**config.mk**
```make
export PLATFORM = asap7
export DESIGN_NAME = stream_demux_decoder
export DESIGN_NICKNAME = d
export VERILOG_FILES = /design/src/rtl/demux_pkg.sv /design/src/rtl/stream_demux_decoder_sat_counter.sv /design/src/rtl/stream_demux_decoder.sv
export SDC_FILE = /design/constraint.sdc
export NUM_CORES = 1
export LEC_CHECK = 0
export ABC_CLOCK_PERIOD_IN_PS = 110
export BUFFER_PORTS_ARGS = -buffer_cell BUFx2_ASAP7_75t_R
export CORE_AREA = 1.5 1.5 5.6 5.8
export CORNER = BC
export CTS_CLUSTER_SIZE = 30
export DETAILED_ROUTE_END_ITERATION = 10
export DIE_AREA = 0 0 7.1 7.3
export GPL_ROUTABILITY_DRIVEN = 0
export HOLD_SLACK_MARGIN = 15.0
export PLACE_DENSITY_LB_ADDON = 0.05
export SYNTH_ARGS = -nofsm -noshare
export SYNTH_HDL_FRONTEND = slang
export SYNTH_SLANG_ARGS = --single-unit
```
**constraint.sdc**
```tcl
# times in ps, capacitances in fF
create_clock -name clk -period 110 [get_ports clk]
set_input_delay 5.5 -clock clk [delete_from_list [all_inputs] [get_ports clk]]
set_output_delay 5.5 -clock clk [all_outputs]
set_load 0.5 [all_outputs]
```
**src/rtl/demux_pkg.sv**
```systemverilog
`default_nettype none
// demux_pkg: FSM state encoding and select-to-one-hot helper for stream_demux_decoder.
// Rev 1.0
package demux_pkg;

  // Widest channel count the decode helper supports.
  localparam int MAX_OUT = 64;

  typedef enum logic {
    ST_EMPTY = 1'b0,
    ST_FULL  = 1'b1
  } state_t;

  function automatic logic [MAX_OUT-1:0] onehot_dec(input int unsigned sel, input int unsigned n);
    onehot_dec = '0;
    if (sel < n) onehot_dec = {{(MAX_OUT-1){1'b0}}, 1'b1} << sel;
  endfunction

endpackage
`default_nettype wire

```
**src/rtl/stream_demux_decoder_sat_counter.sv**
```systemverilog
`default_nettype none
// sat_counter: W-bit up-counter that sticks at all-ones; clr and rst force zero.
// Rev 1.0
module sat_counter #(
  parameter int W = 16
) (
  input  logic         clk,
  input  logic         rst,
  input  logic         clr,
  input  logic         inc,
  output logic [W-1:0] cnt
);

  always_ff @(posedge clk) begin
    if (rst || clr) begin
      cnt <= '0;
    end else if (inc && !(&cnt)) begin
      cnt <= cnt + 1'b1;
    end
  end

endmodule
`default_nettype wire

```
**src/rtl/stream_demux_decoder.sv**
```systemverilog
`default_nettype none
// stream_demux_decoder: registered 1-to-N_OUT demux with valid/ready flow control and
// out-of-range drop; per-channel saturating transfer counters when DEMUX_STATS_EN is defined. Rev 1.0
module stream_demux_decoder
  import demux_pkg::*;
#(
  parameter  int N_OUT  = 4,
  parameter  int DATA_W = 1,
  parameter  int CNT_W  = 16,
  localparam int SEL_W  = $clog2(N_OUT)
) (
  input  logic               clk,
  input  logic               rst,
  input  logic               in_valid,
  output logic               in_ready,
  input  logic [DATA_W-1:0]  in_data,
  input  logic [SEL_W-1:0]   in_sel,
  output logic [N_OUT-1:0]   out_valid,
  input  logic [N_OUT-1:0]   out_ready,
  output logic [DATA_W-1:0]  out_data,
  output logic [N_OUT-1:0]   out_onehot,
`ifdef DEMUX_STATS_EN
  input  logic               cnt_clear,
  output logic [N_OUT*CNT_W-1:0] cnt_flat,
`endif
  output logic               drop_pulse
);

  state_t              state;
  state_t              state_nxt;
  logic [DATA_W-1:0]   data_q;
  logic [N_OUT-1:0]    onehot_q;
  logic                drop_q;

  logic [MAX_OUT-1:0]  dec_full;
  logic [N_OUT-1:0]    dec;
  logic                sel_ok;
  logic                drain;
  logic                accept;
  logic                load;
  logic                unused_dec;

  assign dec_full   = onehot_dec(32'(in_sel), N_OUT);
  assign dec        = dec_full[N_OUT-1:0];
  assign unused_dec = ^dec_full;
  assign sel_ok     = |dec;

  // onehot_q is zero whenever EMPTY, so masking with it selects the held channel's ready.
  assign drain    = (state == ST_FULL) && |(onehot_q & out_ready);
  assign in_ready = (state == ST_EMPTY) || drain;
  assign accept   = in_valid && in_ready;

  always_comb begin
    state_nxt = state;
    load      = 1'b0;
    if (accept && sel_ok) begin
      state_nxt = ST_FULL;
      load      = 1'b1;
    end else if (drain) begin
      state_nxt = ST_EMPTY;
    end
  end

  always_ff @(posedge clk) begin
    if (rst) begin
      state    <= ST_EMPTY;
      data_q   <= '0;
      onehot_q <= '0;
      drop_q   <= 1'b0;
    end else begin
      state  <= state_nxt;
      drop_q <= accept && !sel_ok;
      if (load) begin
        data_q   <= in_data;
        onehot_q <= dec;
      end else if (drain) begin
        onehot_q <= '0;
      end
    end
  end

  assign out_valid  = onehot_q;
  assign out_onehot = onehot_q;
  assign out_data   = data_q;
  assign drop_pulse = drop_q;

`ifdef DEMUX_STATS_EN
  for (genvar i = 0; i < N_OUT; i++) begin : g_stats
    sat_counter #(.W(CNT_W)) u_cnt (
      .clk (clk),
      .rst (rst),
      .clr (cnt_clear),
      .inc (onehot_q[i] && out_ready[i]),
      .cnt (cnt_flat[i*CNT_W +: CNT_W])
    );
  end
`else
  logic unused_cnt_w;
  assign unused_cnt_w = ^CNT_W;
`endif

endmodule
`default_nettype wire

```
==> flow_summary.json, run 1 <==
{
  "status": "finished, violations left",
  "violations": "setup timing",
  "drc": 0,
  "wl_m4_um": 10,
  "start_kind": "flip-flop",
  "slowest_stage": "DFFHQNx1",
  "dp_hpwl_um": 94.8,
  "portBuffers": 19,
  "drt-initial-drc-count": 4,
  "htreeDepth": 1,
  "wl_m2_um": 35,
  "ios": 21,
  "cts_tree": "built",
  "placementRows": 15,
  "drive_above_1_share": 0.583,
  "cts_buffers": 3,
  "cpMostUsedCell": "BUFx3",
  "p_per_area_mw_per_mm2": 26900,
  "crit_type": "flip-flop to primary output",
  "fin_crit_ps": 133,
  "syn_inst": 41,
  "hold-worst-slack_ps": 17.3,
  "crit_family": "flip-flops",
  "postRouteAntennaNets": 0,
  "dieArea_um2": 51.8,
  "grt_max_degree": 9,
  "fmax_mhz": 7550,
  "p_leak_nw": 4.41,
  "finalSetupViolCount": 7,
  "slew_headroom": 0.891,
  "antennaDiodeCount": 0,
  "fin_crit_sh": 1.20,
  "vdd_ir_drop_max_uv": 5140,
  "fin_nets": 84,
  "worstPathArrival_ps": 127,
  "holdCritPathClass": "input pin to flip-flop",
  "clk-insertion-delay-late_ps": 26,
  "cts_sinks": 6,
  "fin_tns_setup_ps": -125,
  "crit_path_end_kind": "primary output",
  "root_buffer": "BUFx2",
  "clk_path_buf_depth": 2,
  "grt_usage": 0.0311,
  "maxCapViolCount": 0,
  "fp.dieH_um": 7.30,
  "route.m3.wl_um": 56,
  "yosysUniqueCellTypes": 14,
  "finalClockSkew_ps": 1.19,
  "syn_nets": 51,
  "synth-seq-area-share": 0.375,
  "critPathRequiredTime_ps": 105,
  "synth-seq-cells": 6,
  "drtPass1Iterations": 3,
  "worst_pin_slew_ps": 34.8,
  "drt-total-wl_um": 117,
  "initial_utilization": 0.284,
  "core_area_um2": 16.4,
  "grt_pass1_vias": 479,
  "fin_ws_ps": -22.5,
  "die_w_um": 7.10,
  "syn2layout_area_growth_pct": 70.3,
  "finalPower_mw": 0.214,
  "layout_commonest_cell": "BUFx2",
  "maxSlewViolCount": 0,
  "syn_area_um2": 4.67,
  "ys_warn_count": 1,
  "slowest_delay_ps": 39,
  "critPathMaxFanout": 2,
  "grt-ovfl-total": 0,
  "syn_area_per_cell_um2": 0.114,
  "wl_per_cell_um": 1.15,
  "via_per_inst": 4.58,
  "final_cell_mix": "BUFx2, INVx1, DFFHQNx1, BUFx3, AO32x1",
  "grt_pass1_wl_um": 188,
  "clk_pin_slew_ps": 10,
  "hold_viol_final": 0,
  "rsz0062_at_grt": "yes",
  "vias": 467,
  "path_buf_inv": 2,
  "crit_chain": "OA222x2 -> BUFx3 -> NAND2x2 -> BUFx3"
}
==> per-stage QoR <==
stage | area, um^2 | utilization | instances | worst slack (ps)
2_1_floorplan | 4.67 | - | 41 | -12.2
3_3_place_gp | 6.82 | 0.416 | 88 | -14.2
3_5_place_dp | 6.82 | 0.416 | 88 | -14.9
4_1_cts | 7.95 | 0.484 | 102 | -22.6
5_1_grt | 7.95 | 0.484 | 102 | -27.8
6_report | 7.95 | 0.484 | 102 | -22.5
==> sequential cells by signal, summed over array words and instances (netlist names) <==
register and count:
state 1, out_data 1, out_onehot 4
==> Yosys cell counts <==
cell type | count | area share
AND3x1 | 3 | 0.056
BUFx2 | 5 | 0.078
AO22x2 | 1 | 0.031
INVx1 | 12 | 0.11
OR3x1 | 1 | 0.019
AO211x2 | 1 | 0.050
TIELOx1 | 1 | 0.0094
NAND2x1 | 1 | 0.019
OA222x2 | 1 | 0.038
OA211x2 | 1 | 0.025
AO32x1 | 4 | 0.10
AOI21x1 | 3 | 0.075
INVx2 | 1 | 0.012
DFFHQNx1 | 6 | 0.38
==> timing repair <==
action,CTS,global route
setup buffers,2,0
gates resized for setup,2,0
hold buffers,9,0
endpoints found under the setup margin,7,7
endpoints found under the hold margin,6,0
cloned,0,0
pin swaps,2,1
==> cells by family after synthesis <==
group                  count (synthesis)  synth area share
AOI/OAI and AO/OA                     11             0.319
buffers and inverters                 18             0.203
DFF                                    6             0.375
other                                  1           0.00938
and+or+nand+nor                        5            0.0938
==> routing by layer <==
layer,track usage,part of all wire
M7,0,0
M6,0,0
M5,0.0237,0.13
M4,0.0260,0.085
M3,0.0580,0.48
M2,0.0476,0.30
==> layout make-up <==
cell class / count / area, um^2
inverter: 13 / 0.583
clock buffer: 3 / 0.219
multi-input combinational: 16 / 1.98
fill: 94 / 8.46
sequential: 6 / 1.75
tap: 30 / 0.875
timing repair buffer: 33 / 2.49
tie: 1 / 0.0437
==> final timing paths <==
check                start             to  slack, ps  cells past startpoint
max          out_onehot[3]       in_ready        -23                      4
min              in_sel[1]  out_onehot[3]         17                      4
max reg2reg  out_onehot[3]  out_onehot[0]        -20                      4
min reg2reg       out_data       out_data         51                      2
==> worst reg2reg max path, stage by stage, from the launching register on <==
cell,delay [ps]
DFFHQNx1,38
OA222x2,27
BUFx3,16
AO22x2,22
AO32x1,24
==> where the power goes <==
group	total, mW	internal [mW]	switching, mW
combinational	0.0574	0.0330	0.0244
sequential	0.0906	0.0884	0.00222
clock	0.0659	0.0362	0.0297
No activity file was read; power rests on OpenSTA's default activity.
==> inputs of run 2 (changes only) <==
==> constraint.sdc (replaced) <==
# times in ps, capacitances in fF
create_clock -name clk -period 110 [get_ports clk]
set_input_delay 22 -clock clk [delete_from_list [all_inputs] [get_ports clk]]
set_output_delay 22 -clock clk [all_outputs]
set_load 0.5 [all_outputs]
==> run 2 against run 1 <==
  * Hold slack better by 3.7 ps
  * Via count down 4.3%
  * Power down 1.3%
  * Sequential power about the same
  * Highest routed layer unchanged
  * The run still ends with setup timing unresolved
  * Largest power group unchanged
  * Largest cell class unchanged
  * Core utilization down 1.8 points
  * Register-to-register slack worse by 9.8 ps
  * Sequential cell count unchanged
  * Worst setup slack worse by 7.5 ps
==> flow_summary.json, run 2 (synthesized netlist as in run 1, its figures left out) <==
{
  "status": "finished, violations left",
  "violations": "setup timing",
  "final_cell_mix": "BUFx3, BUFx2, INVx1",
  "drtPass1Iterations": 2,
  "fp.dieH_um": 7.30,
  "min-delay-start": "in_sel[1]",
  "multiInputGateArea_um2": 1.92,
  "placementRows": 15,
  "hold_viol_final": 0,
  "layout_commonest_cell": "BUFx3",
  "grt_max_degree": 9,
  "critPathLaunch": "out_onehot[2]",
  "critPathMaxFanout": 3,
  "grt_usage": 0.0282,
  "holdCritPathClass": "input pin to flip-flop",
  "fin_nets": 78,
  "die_w_um": 7.10,
  "clk-insertion-delay-late_ps": 26,
  "cts_tree": "built",
  "largest_register_ffs": 4,
  "antennaDiodeCount": 0,
  "worstPathArrival_ps": 158,
  "postRouteAntennaNets": 0,
  "ios": 21,
  "p_per_area_mw_per_mm2": 27600,
  "dp_hpwl_um": 96,
  "fmax_mhz": 7140,
  "r2r_start": "out_onehot[2]",
  "htreeDepth": 1,
  "via_per_inst": 4.66,
  "slowest_stage": "DFFHQNx1",
  "crit_type": "flip-flop to flip-flop",
  "start_kind": "flip-flop",
  "grt_pass1_vias": 440,
  "ff_latch_area_um2": 1.75,
  "critPathRequiredTime_ps": 128,
  "grt-ovfl-total": 0,
  "drc": 0,
  "finalSetupViolCount": 14,
  "root_buffer": "BUFx2",
  "grt_pass1_wl_um": 169,
  "fin_tns_setup_ps": -219,
  "finalClockSkew_ps": 1.12,
  "portBuffers": 19,
  "p_leak_nw": 4.52,
  "maxSlewViolCount": 0,
  "fin_ws_ps": -30.1,
  "cts_buffers": 3,
  "vdd_ir_drop_max_uv": 4500,
  "slew_headroom": 0.894,
  "post-place-ws_ps": -15.6,
  "core_area_um2": 16.4,
  "rsz0062_at_grt": "yes",
  "drive_above_1_share": 0.530,
  "drt-initial-drc-count": 2,
  "slowest_delay_ps": 39,
  "drt-total-wl_um": 113,
  "n_fill_cell": 103,
  "place_area_um2": 6.82,
  "fin_crit_ps": 140,
  "dieArea_um2": 51.8,
  "crit_path_end_kind": "flip-flop",
  "syn2layout_area_growth_pct": 64.0,
  "crit_chain": "OA222x2 -> BUFx3 -> BUFx6f -> AO211x2 -> OA211x2",
  "clk_pin_slew_ps": 10,
  "clk_path_buf_depth": 2,
  "stdcell_area_um2": 7.65,
  "wl_per_cell_um": 1.18,
  "cts_sinks": 6,
  "worst_pin_slew_ps": 33.9,
  "initial_utilization": 0.284,
  "maxCapViolCount": 0,
  "vias": 447,
  "fin_crit_sh": 1.27
}
run 2: changes by cell type in the layout (fill, tap and decap cells not counted):
| cell | delta |
|---|---|
| BUFx2 | -16 |
| BUFx3 | +9 |
| BUFx6f | +1 |
| NAND2x1 | +1 |
| NAND2x2 | -1 |
run 2: area by class of cell:
cell class / instances / area share
tie: 1 / 0.00571
sequential: 6 / 0.229
multi-input combinational: 16 / 0.251
clock buffer: 3 / 0.0286
inverter: 13 / 0.0762
timing repair buffer: 27 / 0.295
tap: 30 / 0.114
run 2: power by group:
| group | internal [mW] | total [mW] | switching, mW |
|---|---|---|---|
| combinational | 0.0314 | 0.0541 | 0.0227 |
| clock | 0.0362 | 0.0666 | 0.0303 |
| sequential | 0.0884 | 0.0906 | 0.00224 |
| total | 0.156 | 0.211 | 0.0552 |
run 2: metal layers:
layer  vias to the layer above  GRT usage  routed length, um
M5                           0     0.0271                 16
M2                         218     0.0462                 41
M3                          28     0.0454                 46
M7                           -          0                  0
M4                          19     0.0235                  8
M6                           0          0                  0
M1                         182          -                  -
run 2: through the flow:
| step | hold slack (ps) | util | total power [mW] | cells |
|---|---|---|---|---|
| finish | 21.0 | 0.467 | 0.211 | 96 |
| floorplan | 16.7 | - | 0.118 | 41 |
| global placement | 43.3 | 0.416 | 0.138 | 88 |
| detailed placement | 43.0 | 0.416 | 0.138 | 88 |
| CTS | 20.6 | 0.452 | 0.210 | 94 |
| global route | 21.0 | 0.467 | 0.219 | 96 |
run 2: critical path: cells and delay by family, from the launching register on:
kind | cells | cell delay (ps)
AO/OA/AOI/OAI | 3 | 66
flip-flops | 1 | 39
buffers and inverters | 2 | 26
run 2: final timing paths:
check	endpoint	cells after the start	slack [ps]
min reg2reg	out_data	2	52
max reg2reg	out_data	5	-30
max	out_data	5	-30
min	out_onehot[2]	3	21
run 2: timing repair:
| action | CTS | global route |
|---|---|---|
| hold endpoints to repair | 1 | 0 |
| endpoints found under the setup margin | 14 | 15 |
| hold buffers | 1 | 0 |
| pin swaps | 3 | 1 |
| resized for setup | 9 | 1 |
| setup buffers | 2 | 2 |
==> inputs of run 3 (changes only) <==
Settings changed: PLACE_DENSITY from default to 0.63, PLACE_DENSITY_LB_ADDON 0.05 to default.
==> run 3 against run 2 <==
  * The run still ends with setup timing unresolved
  * Clock skew up 0.23 ps
  * Worst setup slack worse by 0.39 ps
  * Global-route usage up 0.23 points
  * Non-clock buffer count up 1
  * Combinational power about the same
  * Cell area up 0.76%
  * Via count unchanged
  * Critical endpoint is now in_ready
  * Largest cell class unchanged
  * Highest routed layer unchanged
==> flow_summary.json, run 3 (synthesized netlist as in run 1, its figures left out) <==
{
  "status": "finished, violations left",
  "violations": "setup timing",
  "die_w_um": 7.10,
  "htreeDepth": 1,
  "path_buf_inv": 1,
  "grt-ovfl-total": 0,
  "maxCapViolCount": 0,
  "fmax_mhz": 7120,
  "vias": 447,
  "grt_usage": 0.0304,
  "start_kind": "flip-flop",
  "clk-insertion-delay-late_ps": 27,
  "dieArea_um2": 51.8,
  "n_fill_cell": 91,
  "p_leak_nw": 4.49,
  "drtPass1Iterations": 2,
  "worst-path-stages": 3,
  "drt-initial-drc-count": 2,
  "worst_pin_slew_ps": 31.5,
  "antennaDiodeCount": 0,
  "worstPathArrival_ps": 118,
  "slew_headroom": 0.902,
  "drt-total-wl_um": 117,
  "critPathMaxFanout": 2,
  "crit_path_end_kind": "primary output",
  "r2r_start": "out_onehot[2]",
  "holdCritPathClass": "input pin to flip-flop",
  "fin_ws_ps": -30.5,
  "finalPower_mw": 0.212,
  "finalSetupViolCount": 14,
  "crit_family": "flip-flops",
  "ios": 21,
  "hold_viol_final": 0,
  "via_per_inst": 4.61,
  "grt_max_degree": 8,
  "layout_commonest_cell": "BUFx3",
  "r2r_cells": 4,
  "syn2layout_area_growth_pct": 65.3,
  "r2r_slack_ps": -20,
  "rr_endpoint": "out_data",
  "clk_pin_slew_ps": 10,
  "core_area_um2": 16.4,
  "largest_register_ffs": 4,
  "slowest_delay_ps": 39,
  "drc": 0,
  "cts_sinks": 6,
  "critPathLaunch": "out_onehot[2]",
  "p_per_area_mw_per_mm2": 27500,
  "fp.dieH_um": 7.30,
  "finalClockSkew_ps": 1.34,
  "rsz0062_at_grt": "yes",
  "cts_tree": "built",
  "portBuffers": 19,
  "slowest_stage": "DFFHQNx1",
  "fin_nets": 79,
  "fin_util": 0.470,
  "fin_crit_sh": 1.28,
  "dp_hpwl_um": 93.7,
  "cts_buffers": 3,
  "crit_path_end": "in_ready",
  "fin_tns_setup_ps": -185,
  "final_cell_mix": "BUFx3, BUFx2, INVx1",
  "vdd_ir_drop_max_uv": 6230,
  "postRouteAntennaNets": 0,
  "root_buffer": "BUFx2",
  "fin_crit_ps": 140,
  "crit_chain": "OA222x2 -> NAND2x1 -> BUFx3",
  "placementRows": 15,
  "grt_pass1_vias": 473,
  "wl_per_cell_um": 1.21,
  "initial_utilization": 0.284,
  "drive_above_1_share": 0.552,
  "critPathRequiredTime_ps": 88,
  "grt_pass1_wl_um": 186,
  "clk_path_buf_depth": 2,
  "crit_type": "flip-flop to primary output",
  "maxSlewViolCount": 0
}
-- run 3: cell types whose count changed in the layout (fill, tap and decap cells not counted), sizes merged --
cell / delta
BUF: +1
-- run 3: cell type report --
class                           instances  area [um^2]  share of cell area
Multi-Input combinational cell         16         1.92               0.250
Tap cell                               30        0.875               0.113
Timing Repair Buffer                   28         2.29               0.297
Clock buffer                            3        0.219              0.0284
Sequential cell                         6         1.75               0.227
Tie cell                                1       0.0437             0.00567
Inverter                               13        0.612              0.0794
-- run 3: worst min-delay path by stage --
stage / start / to / slack, ps / depth (start not counted)
2_1_floorplan: rst / state / 17 / 1
3_3_place_gp: rst / state / 42 / 3
3_5_place_dp: rst / state / 43 / 3
4_1_cts: in_sel[1] / out_onehot[2] / 20 / 3
5_1_grt: in_sel[1] / out_onehot[2] / 20 / 3
6_report: in_sel[1] / out_onehot[3] / 21 / 3
-- run 3: worst reg2reg max path, delay by kind of cell (launching register included) --
| family | cells | stage delay, ps |
|---|---|---|
| buffers and inverters | 1 | 16 |
| AOI/OAI and AO/OA | 3 | 69 |
| DFF | 1 | 39 |
-- run 3: metrics by stage --
step / area [um^2] / cells / worst slack (ps) / hold WS [ps]
after floorplan: 4.67 / 41 / -12.2 / 16.7
after global placement: 7.00 / 90 / -15.0 / 42.2
after detailed placement: 7.00 / 90 / -15.8 / 42.6
after CTS: 7.76 / 97 / -31.7 / 20.5
after global routing: 7.71 / 97 / -35.2 / 19.7
final: 7.71 / 97 / -30.5 / 20.5
-- run 3: metal layers --
| layer | routed length [um] | up-vias | global-route usage |
|---|---|---|---|
| M6 | 0 | 0 | 0 |
| M2 | 45 | 219 | 0.0561 |
| M1 | - | 184 | - |
| M5 | 10 | 0 | 0.0144 |
| M4 | 11 | 12 | 0.0300 |
| M7 | 0 | - | 0 |
| M3 | 49 | 32 | 0.0511 |
-- run 3: repair_timing --
item | in CTS | in global routing
hold buffers | 1 | 0
endpoints found under the setup margin | 14 | 14
setup buffers | 5 | 1
resized for setup | 11 | 1
pin swaps | 5 | 2
endpoints found under the hold margin | 1 | 0
-- run 3: power breakdown --
group	switching [mW]	internal, mW	total [mW]
Sequential	0.00223	0.0883	0.0905
Clock	0.0315	0.0363	0.0678
Combinational	0.0229	0.0311	0.0540
Total	0.0567	0.156	0.212
